File: src/rtl/snoop_bus_arbiter_if.sv
// snoop_bus_arbiter_if
//   Bundles the shared snooping-bus signals between the arbiter and its
//   cache-controller requesters and main memory.
//   master modport : the arbiter (drives bus, grant, done, resp_*, busy)
//   slave modport  : requesters/memory (drive req, req_msg, mem_data)
//   req        N_REQ    per-requester level request
//   req_msg    9*N_REQ  requester i's message in bits [9i+8:9i]
//   mem_data   9        memory output, read data in [3:0]
//   bus        9        broadcast message, zero outside the broadcast cycle
//   grant      N_REQ    one-hot bus owner
//   done       N_REQ    one-hot completion pulse
//   resp_data  4        captured memory read data
//   resp_valid 1        completion carries read data
//   busy       1        arbiter not idle
interface snoop_bus_arbiter_if #(
  parameter int N_REQ = 3
);
  logic [N_REQ-1:0]   req;
  logic [9*N_REQ-1:0] req_msg;
  logic [8:0]         mem_data;
  logic [8:0]         bus;
  logic [N_REQ-1:0]   grant;
  logic [N_REQ-1:0]   done;
  logic [3:0]         resp_data;
  logic               resp_valid;
  logic               busy;

  modport master (
    input  req, req_msg, mem_data,
    output bus, grant, done, resp_data, resp_valid, busy
  );

  modport slave (
    output req, req_msg, mem_data,
    input  bus, grant, done, resp_data, resp_valid, busy
  );
endinterface

File: src/rtl/snoop_bus_arbiter.sv
// snoop_bus_arbiter
//   Round-robin arbiter and sequencer for the shared 9-bit snooping bus
//   (state[8:7], tag[6:4], data[3:0]). One requester wins per transaction;
//   its message is broadcast for exactly one cycle. ReadMiss/WriteMiss
//   transactions wait MEM_LAT cycles, capture mem_data[3:0] and return it
//   with the done pulse.
//   clock : rising-edge system clock
//   reset : asynchronous active-high reset
//   sb    : snoop_bus_arbiter_if master modport (see interface header)
module snoop_bus_arbiter #(
  parameter int N_REQ   = 3,
  parameter int MEM_LAT = 2
) (
  input  logic                clock,
  input  logic                reset,
  snoop_bus_arbiter_if.master sb
);

  localparam int IW = (N_REQ > 1) ? $clog2(N_REQ) : 1;
  localparam logic [3:0]    CNT_INIT  = 4'(MEM_LAT - 1);
  localparam logic [IW-1:0] LAST_INIT = IW'(N_REQ - 1);

  typedef enum logic [1:0] {
    ST_IDLE = 2'b00,
    ST_BUS  = 2'b01,
    ST_WAIT = 2'b10,
    ST_DONE = 2'b11
  } state_t;

  // One-hot vector with bit idx set.
  function automatic logic [N_REQ-1:0] onehot(input logic [IW-1:0] idx);
    onehot = {{(N_REQ-1){1'b0}}, 1'b1} << idx;
  endfunction

  // ReadMiss (01) and WriteMiss (10) need a memory reply.
  function automatic logic is_miss(input logic [8:0] msg);
    is_miss = (msg[8:7] == 2'b01) || (msg[8:7] == 2'b10);
  endfunction

  // Requester index k positions after base, wrapping at N_REQ.
  function automatic logic [IW-1:0] rr_idx(input logic [IW-1:0] base, input int k);
    rr_idx = IW'((int'(base) + k) % N_REQ);
  endfunction

  state_t          state_r;
  logic [IW-1:0]   winner_r;
  logic [IW-1:0]   last_r;
  logic [8:0]      msg_r;
  logic [3:0]      cnt_r;
  logic [8:0]      bus_r;
  logic [N_REQ-1:0] grant_r;
  logic [N_REQ-1:0] done_r;
  logic [3:0]      resp_data_r;
  logic            resp_valid_r;
  logic            busy_r;

  logic            pick_found_s;
  logic [IW-1:0]   pick_idx_s;
  logic [8:0]      msg_arr_s [N_REQ];
  logic [8:0]      msg_sel_s;
  logic            mem_hi_unused_s;

  // Only the low nibble of the memory word carries read data.
  assign mem_hi_unused_s = ^sb.mem_data[8:4];

  // Split the flat message vector into one 9-bit word per requester.
  for (genvar g = 0; g < N_REQ; g++) begin : g_msg
    assign msg_arr_s[g] = sb.req_msg[9*g+8 -: 9];
  end

  // Round-robin pick: scanning from the farthest candidate back to last+1
  // lets the closest requesting index overwrite and win.
  always_comb begin
    pick_found_s = 1'b0;
    pick_idx_s   = {IW{1'b0}};
    for (int k = N_REQ; k >= 1; k--) begin
      if (sb.req[rr_idx(last_r, k)]) begin
        pick_found_s = 1'b1;
        pick_idx_s   = rr_idx(last_r, k);
      end else begin
        pick_found_s = pick_found_s;
      end
    end
  end

  // Message of the selected requester.
  always_comb begin
    msg_sel_s = msg_arr_s[pick_idx_s];
  end

  // Transaction FSM; every output is registered with its next-state value.
  always_ff @(posedge clock or posedge reset) begin
    if (reset) begin
      state_r      <= ST_IDLE;
      winner_r     <= {IW{1'b0}};
      last_r       <= LAST_INIT;
      msg_r        <= 9'h000;
      cnt_r        <= 4'd0;
      bus_r        <= 9'h000;
      grant_r      <= {N_REQ{1'b0}};
      done_r       <= {N_REQ{1'b0}};
      resp_data_r  <= 4'h0;
      resp_valid_r <= 1'b0;
      busy_r       <= 1'b0;
    end else begin
      case (state_r)
        ST_IDLE: begin
          if (pick_found_s) begin
            winner_r <= pick_idx_s;
            msg_r    <= msg_sel_s;
            bus_r    <= msg_sel_s;
            grant_r  <= onehot(pick_idx_s);
            busy_r   <= 1'b1;
            state_r  <= ST_BUS;
          end else begin
            bus_r    <= 9'h000;
            grant_r  <= {N_REQ{1'b0}};
            busy_r   <= 1'b0;
            state_r  <= ST_IDLE;
          end
          done_r       <= {N_REQ{1'b0}};
          resp_valid_r <= 1'b0;
        end
        ST_BUS: begin
          bus_r <= 9'h000;
          if (is_miss(msg_r)) begin
            cnt_r   <= CNT_INIT;
            state_r <= ST_WAIT;
          end else begin
            done_r       <= onehot(winner_r);
            resp_valid_r <= 1'b0;
            state_r      <= ST_DONE;
          end
        end
        ST_WAIT: begin
          // Counter reaching zero marks the cycle whose end holds valid memory data.
          if (cnt_r == 4'd0) begin
            resp_data_r  <= sb.mem_data[3:0];
            resp_valid_r <= 1'b1;
            done_r       <= onehot(winner_r);
            state_r      <= ST_DONE;
          end else begin
            cnt_r <= cnt_r - 4'd1;
          end
        end
        ST_DONE: begin
          last_r       <= winner_r;
          grant_r      <= {N_REQ{1'b0}};
          done_r       <= {N_REQ{1'b0}};
          resp_valid_r <= 1'b0;
          busy_r       <= 1'b0;
          state_r      <= ST_IDLE;
        end
        default: begin
          bus_r        <= 9'h000;
          grant_r      <= {N_REQ{1'b0}};
          done_r       <= {N_REQ{1'b0}};
          resp_valid_r <= 1'b0;
          busy_r       <= 1'b0;
          state_r      <= ST_IDLE;
        end
      endcase
    end
  end

  assign sb.bus        = bus_r;
  assign sb.grant      = grant_r;
  assign sb.done       = done_r;
  assign sb.resp_data  = resp_data_r;
  assign sb.resp_valid = resp_valid_r;
  assign sb.busy       = busy_r;

endmodule

File: src/flat_wrapper.sv
// flat-port wrapper written by rule: the top's interface ports become plain ports
module snoop_bus_arbiter_flat 
#(
  parameter int N_REQ   = 3,
  parameter int MEM_LAT = 2
)
  (clock, reset, sb_req, sb_req_msg, sb_mem_data, sb_bus, sb_grant, sb_done, sb_resp_data, sb_resp_valid, sb_busy);
  snoop_bus_arbiter_if #(.N_REQ(N_REQ)) sb_i ();
  input  logic clock;
  input  logic reset;
  input wire logic [$bits(sb_i.req)-1:0] sb_req;
  input wire logic [$bits(sb_i.req_msg)-1:0] sb_req_msg;
  input wire logic [$bits(sb_i.mem_data)-1:0] sb_mem_data;
  output wire logic [$bits(sb_i.bus)-1:0] sb_bus;
  output wire logic [$bits(sb_i.grant)-1:0] sb_grant;
  output wire logic [$bits(sb_i.done)-1:0] sb_done;
  output wire logic [$bits(sb_i.resp_data)-1:0] sb_resp_data;
  output wire logic [$bits(sb_i.resp_valid)-1:0] sb_resp_valid;
  output wire logic [$bits(sb_i.busy)-1:0] sb_busy;
  assign sb_i.req = sb_req;
  assign sb_i.req_msg = sb_req_msg;
  assign sb_i.mem_data = sb_mem_data;
  assign sb_bus = sb_i.bus;
  assign sb_grant = sb_i.grant;
  assign sb_done = sb_i.done;
  assign sb_resp_data = sb_i.resp_data;
  assign sb_resp_valid = sb_i.resp_valid;
  assign sb_busy = sb_i.busy;
  snoop_bus_arbiter #(.N_REQ(N_REQ), .MEM_LAT(MEM_LAT)) u_core (.clock(clock), .reset(reset), .sb(sb_i));
endmodule
File: config.mk
export PLATFORM = asap7
export DESIGN_NAME = snoop_bus_arbiter_flat
export DESIGN_NICKNAME = d
export VERILOG_FILES = /design/src/rtl/snoop_bus_arbiter_if.sv /design/src/rtl/snoop_bus_arbiter.sv /design/src/flat_wrapper.sv
export SDC_FILE = /design/constraint.sdc
export NUM_CORES = 1
export LEC_CHECK = 0
export BUFFER_PORTS_ARGS = -buffer_cell BUFx2_ASAP7_75t_R
export CAP_MARGIN = 20
export CORE_ASPECT_RATIO = 1.1
export CORE_UTILIZATION = 54
export CORNER = TC
export CTS_BUF_LIST = BUFx2_ASAP7_75t_R
export DETAILED_ROUTE_END_ITERATION = 6
export PLACE_DENSITY_LB_ADDON = 0.05
export SETUP_SLACK_MARGIN = 50.0
export SLEW_MARGIN = 20
export SYNTH_ARGS = -nofsm -noshare
export SYNTH_HDL_FRONTEND = slang
export SYNTH_SLANG_ARGS = --single-unit
File: constraint.sdc
# times in ps, capacitances in fF
create_clock -name clock -period 349 [get_ports clock]
set_input_delay 87.25 -clock clock [delete_from_list [all_inputs] [get_ports clock]]
set_output_delay 87.25 -clock clock [all_outputs]
set_load 0.5 [all_outputs]
Yosys cells after proc, flatten, opt, wreduce, memory -nomap -nowiden
Cells that the tools add are included.
{"block": "word_totals", "regBits": 40, "latch_bits": 0, "ram_bits": 0, "romBits": 0, "output_inout_bits": 21, "word_cells": 79, "memories": 0}
{"block": "op_classes", "n_addsub": 4, "multipliers": 0, "n_div": 3, "magnitude_cmp": 4, "n_eq_ne": 9, "shift": 2, "n_mux": 34, "n_bitwise": 1, "n_reduce_logical": 11}
{"cell": "$mod A32 B3 Y32 const B", "count": 3}
{"cell": "$mux W9", "count": 3}
{"cell": "$bmux W9 S2", "count": 1}
{"cell": "$pmux W9 S2", "count": 1}
{"cell": "$mux W1", "count": 11}
{"cell": "$lt A2 B3 Y1 const B", "count": 3}
{"cell": "$mux W3", "count": 3}
{"cell": "$pmux W3 S3", "count": 1}
{"cell": "$mux W2", "count": 4}
{"cell": "$mux W4", "count": 2}
{"cell": "$pmux W2 S4", "count": 1}
{"cell": "$pmux W4 S2", "count": 1}
{"cell": "$add A2 B2 Y3 const B", "count": 2}
{"cell": "$bmux W1 S2", "count": 3}
{"cell": "$eq A2 B2 Y1 const B", "count": 3}
{"cell": "$pmux W3 S2", "count": 1}
{"cell": "$reduce_and A2 Y1", "count": 3}
{"cell": "$reduce_bool A2 Y1", "count": 3}
{"cell": "$shl A1 B2 Y3 const A", "count": 2}
{"cell": "$eq A2 B1 Y1 const B", "count": 2}
{"cell": "$logic_not A4 Y1", "count": 1}
{"cell": "$ne A2 B1 Y1 const B", "count": 2}
{"cell": "$ne A2 B2 Y1 const B", "count": 2}
{"cell": "$sub A4 B1 Y4 const B", "count": 1}
{"cell": "9 further kinds", "count": 9}

Logic depth before layout (Yosys ltp)
{"block": "depth", "word_depth": 13, "mapped_depth": 6, "ltp_nobuf": 4}

Worst setup path after synthesis
No wires, ideal clock.
{"block": "synth_path", "path_kind": "input to register", "from": "input sb_req[1]", "to": "register u_core.bus_r[2] (netlist: u_core.sb.bus[2])", "setup_time_ps": 8.5, "arrival_ps": 234.1, "t_required_ps": 340.5, "setup_slack_ps": 106.3, "cell_stages": 6, "n_path_buf": 2, "cell_sequence": "BUFx6f -> NAND2x1 -> OA211x2 -> AND2x4 -> BUFx12f -> AO222x2"}
{"block": "synth_via", "elab_chain_cells": 11, "word_cells_on_any_way": 18, "classes_between": "mux: 17; bitwise: 1"}
{"element": "start, declared", "line": "flat_wrapper.sv:11", "source": "input wire logic [$bits(sb_i.req)-1:0] sb_req;"}
{"element": "$bmux W1 S2", "line": "snoop_bus_arbiter.sv:77", "source": "if (sb.req[rr_idx(last_r, k)]) begin"}
{"element": "$mux W1 (implied by the code)", "line": "snoop_bus_arbiter.sv:77"}
{"element": "$mux W2 (3 in a row)", "line": "snoop_bus_arbiter.sv:77"}
{"element": "$not A2 Y3 (implied by the code)", "line": "snoop_bus_arbiter.sv:88", "source": "msg_sel_s = msg_arr_s[pick_idx_s];"}
{"element": "$bmux W9 S2", "line": "snoop_bus_arbiter.sv:88"}
{"element": "$mux W9 (implied by the code) (2 in a row)", "line": "snoop_bus_arbiter.sv:88"}
{"element": "$mux W9 *", "line": "snoop_bus_arbiter.sv:108", "source": "if (pick_found_s) begin"}
{"element": "$pmux W9 S2 *", "line": "snoop_bus_arbiter.sv:106", "source": "case (state_r)"}
{"element": "end signal, assigned", "line": "snoop_bus_arbiter.sv:111", "source": "bus_r <= msg_sel_s;"}
{"element": "end, declared", "line": "snoop_bus_arbiter.sv:50", "source": "logic [8:0] bus_r;"}
Mark *: on every way between the ends. The rest lies on a longest branch, timed or not. The select of a mux whose other input is x is not followed.
A chain may end at the register's enable or synchronous reset.

Worst setup path after layout
{"block": "layout_path", "from": "register u_core.cnt_r[0]", "to": "register u_core.cnt_r[0]"}
{"block": "layout_via", "elab_chain_cells": 3, "word_cells_on_any_way": 6, "classes_between": "add/sub: 1; eq/ne: 1; mux: 2; reduce/logical: 2"}
{"element": "start, declared", "line": "snoop_bus_arbiter.sv:49", "source": "logic [3:0] cnt_r;"}
{"element": "start signal, assigned", "line": "snoop_bus_arbiter.sv:143", "source": "cnt_r <= cnt_r - 4'd1;"}
{"element": "$sub A4 B1 Y4 / $logic_not A4 Y1 (equally long branches)", "line": "snoop_bus_arbiter.sv:143, snoop_bus_arbiter.sv:137"}
{"element": "$mux W4 / $ne A2 B2 Y1 (equally long branches)"}
{"element": "$pmux W4 S2 / $reduce_and A3 Y1 (equally long branches)"}
Parallel ways exist; a longest one is shown, timed or not. The select of a mux whose other input is x is not followed.

==> run summary <==
status -> complete, no violations
Slew Viols, Final -> 0
clk buf depth -> 2
drt wl/cell -> 1.58 um
Worst-Margin Slew -> 138 ps
starting density of the core -> 55.4%
largest net degree at the start of global routing -> 19
fraction of layout cells with a size suffix above 1 -> 45.2%
setup_tns -> 0 ps
post-DP HPWL -> 414 um
FF-to-FF Start -> u_core.cnt_r[0]
GP Congestion -> 0.561
Hold Path Sink -> u_core.cnt_r[3]
Worst Hold Depth -> 1
Worst-Skew Late Latency -> 51 ps
Final Cycle Share -> 80.7%
global-route wire length before repair -> 862 um
Clock transition at path regs -> 29 ps
CTS Buf Count -> 5
Setup Skew -> 5.15 ps
Placed Area -> 34.7 um^2
reg-to-reg endpoint -> u_core.cnt_r[0]
Core Area -> 52.3 um^2
WL final -> 529 um
Syn. warnings -> 1
CP Capture Type -> flop
post-synthesis cell type count -> 35
Post-CTS Hold Fix Bufs -> 0
Leakage -> 22.4 nW
Die H -> 9.68 um
crit path max fanout -> 14
slowest CP cell -> DFFASRHQNx1
WP data arrival -> 331 ps
htree depth -> 2
Antenna Nets Post-Route -> 0
# IOs -> 62
Worst Path Buf+Inv -> 0
worst-path cell chain -> AND4x1 > AND3x1 > NOR2x2 > AO22x2
CTS root buf -> BUFx2
Slew headroom -> 57.0%
post-cts resize count -> 0
share of the core filled with cells -> 67.5%
setup violators final -> 0
min-delay src -> u_core.cnt_r[3]
RSZ-0062 raised after global routing -> no
drt first pass iters -> 4
VDD IR-drop max -> 3340 uV
Clock Sinks -> 33
post-synthesis average cell area -> 0.150 um^2
Post-Syn Instances -> 193
GRT Resource Usage Total -> 7.90%
gr busiest metal -> M3
power density cells -> 16300 mW/mm^2
die area -> 87.0 um^2
internal reg-to-reg setup slack -> 67 ps
layout overhead on the synthesized area -> 21.7%
post-CTS setup buffers -> 0
Buffers on Ports -> 56
site row count -> 28
Worst Path Required -> 398 ps
placed cells -> 327
# fillers -> 308
FMAX -> 3550 MHz
number of global-route vias before repair -> 1955
Final Instance Area -> 35.3 um^2
critical path depth in cells -> 4
Antenna diodes -> 0
max cap viols -> 0
mapped cell area -> 29.0 um^2
M3 GRT Util -> 16.4%
CP Launch Type -> flop
Seq cells post-synth -> 33
DRT iter0 DRCs -> 26
M4 Resource Use GR -> 3.77%
via-per-instance ratio -> 6.07
CTS tree -> built
Hold Crit Class -> flop to flop
Hold Vio Cnt, Final -> 0
crit-path leading delay family -> simple AND/OR/NAND/NOR gates
Layout Cells excl Fill -> 335
r2r worst-path depth -> 4
Die X -> 8.98 um
Worst path max stage delay -> 78 ps
Worst Path Class, Setup -> flop to flop
GR Layer Usage M2 -> 15.1%
post-detailed-route DRC marker count -> 0
Vias -> 2034
GRT overflow -> 0
Final #Nets -> 319
minimum clock period -> 282 ps
post-synthesis sequential area ratio -> 43.2%
## logic make-up (layout without fill, tap and decap cells)
kind of cell | count (synthesis) | in the layout | share of synthesized area [%]
buffers and inverters | 50 | 104 | 11.3
other | 1 | 33 | 0.151
and+or+nand+nor | 46 | 46 | 15.6
DFF | 33 | 33 | 43.2
AOI/OAI and AO/OA | 61 | 61 | 28.7
xor gates and xnor gates | 2 | 2 | 1.11
## sequential cells by signal, summed over array words and instances (netlist names)
register / flops
u_core.sb.resp_data: 4
u_core.sb.bus: 9
u_core.state_r: 2
u_core.sb.resp_valid: 1
u_core.cnt_r: 4
u_core.sb.busy: 1
u_core.sb.grant: 3
u_core.msg_r: 2
u_core.winner_r: 2
u_core.last_r: 2
u_core.sb.done: 3
## synth_stat cells
library cell	count	share of area, %
AO22x2	1	0.50
INVx2	1	0.20
AO32x1	9	3.6
AO21x1	11	3.3
NAND2x1	9	2.7
INVx1	36	5.4
AO22x1	1	0.45
AND2x2	15	4.5
TIEHIx1	1	0.15
BUFx6f	3	1.5
AND4x1	2	0.70
BUFx12f	2	1.8
NOR2x1	4	1.2
NAND2x2	1	0.50
BUFx2	3	0.75
AND3x1	4	1.2
OAI21x1	1	0.40
OR3x1	2	0.60
AOI22x1	2	1.0
AND2x4	3	1.5
AO221x1	1	0.50
DFFASRHQNx1	33	43
XOR2x2	1	0.55
NAND3x1	2	1.1
XNOR2x2	1	0.55
BUFx4f	1	0.40
AO222x2	10	6.0
OA31x2	9	6.8
OR4x1	1	0.35
OA21x2	8	2.8
OA211x2	6	2.4
OR2x2	2	0.60
AOI21x1	2	0.81
BUFx3	4	1.2
NOR2x2	1	0.50
## where the power goes
group | internal (W) | leakage (nW) | switching [W]
logic | 0.000164 | 16.5 | 0.000151
registers | 0.000168 | 5.44 | 0.0000371
clock network | 0.0000188 | 0.512 | 0.0000366
total | 0.000351 | 22.4 | 0.000224
## cell usage in the layout (no fill, tap or decap)
| master | netlist | final |
|---|---|---|
| OR3x1 | 2 | 2 |
| NOR2x2 | 1 | 1 |
| NAND2x2 | 1 | 1 |
| NAND3x1 | 2 | 2 |
| AO22x1 | 1 | 1 |
| BUFx2 | 3 | 62 |
| TIEHIx1 | 1 | 33 |
| NAND2x1 | 9 | 9 |
| AOI21x1 | 2 | 2 |
| OA31x2 | 9 | 9 |
| AND2x4 | 3 | 3 |
| AO32x1 | 9 | 9 |
| BUFx3 | 4 | 3 |
| AO221x1 | 1 | 1 |
| OA211x2 | 6 | 6 |
| OA21x2 | 8 | 8 |
| AND3x1 | 4 | 4 |
| AND4x1 | 2 | 2 |
| OAI21x1 | 1 | 1 |
| XOR2x2 | 1 | 1 |
| AOI22x1 | 2 | 2 |
| AO21x1 | 11 | 11 |
| OR2x2 | 2 | 2 |
| XNOR2x2 | 1 | 1 |
| INVx1 | 36 | 36 |
| AO22x2 | 1 | 1 |
| AO222x2 | 10 | 10 |
| OR4x1 | 1 | 1 |
| NOR2x1 | 4 | 4 |
| INVx2 | 1 | 3 |
| DFFASRHQNx1 | 33 | 33 |
| AND2x2 | 15 | 15 |
## per-layer routing
layer  vias to the layer above  wire length, um
M4                          34               54
M6                           0                0
M2                        1070              182
M5                           0               24
M3                         122              267
M7                           -                0
M1                         808                -
## through the flow
stage	hold slack [ps]	setup slack, ps	power [W]
3_3_place_gp	55.2	55.0	0.000522
3_5_place_dp	57.4	52.8	0.000524
5_1_grt	52.1	56.7	0.000599
4_1_cts	55.0	66.5	0.000578
6_report	56.4	67.4	0.000576
2_1_floorplan	52.6	106	0.000486
## how the worst max path moves through the flow
stage                       from               end  slack (ps)
2_1_floorplan          sb_req[1]  u_core.sb.bus[2]         106
3_3_place_gp           sb_req[1]  u_core.sb.bus[8]          55
3_5_place_dp           sb_req[1]  u_core.sb.bus[0]          53
4_1_cts        u_core.state_r[1]   u_core.cnt_r[0]          67
5_1_grt        u_core.state_r[1]   u_core.cnt_r[0]          57
6_report         u_core.cnt_r[0]   u_core.cnt_r[0]          67
## layout make-up
type | instances | area [um^2] | area share [%]
Multi-Input combinational cell | 109 | 13.1 | 37.3
Sequential cell | 33 | 12.5 | 35.5
Timing Repair Buffer | 59 | 4.34 | 12.3
Inverter | 37 | 1.63 | 4.63
Tap cell | 56 | 1.63 | 4.63
Tie cell | 33 | 1.44 | 4.09
Clock buffer | 6 | 0.437 | 1.24
Clock inverter | 2 | 0.117 | 0.331
Power figures use the tool's default switching activity.
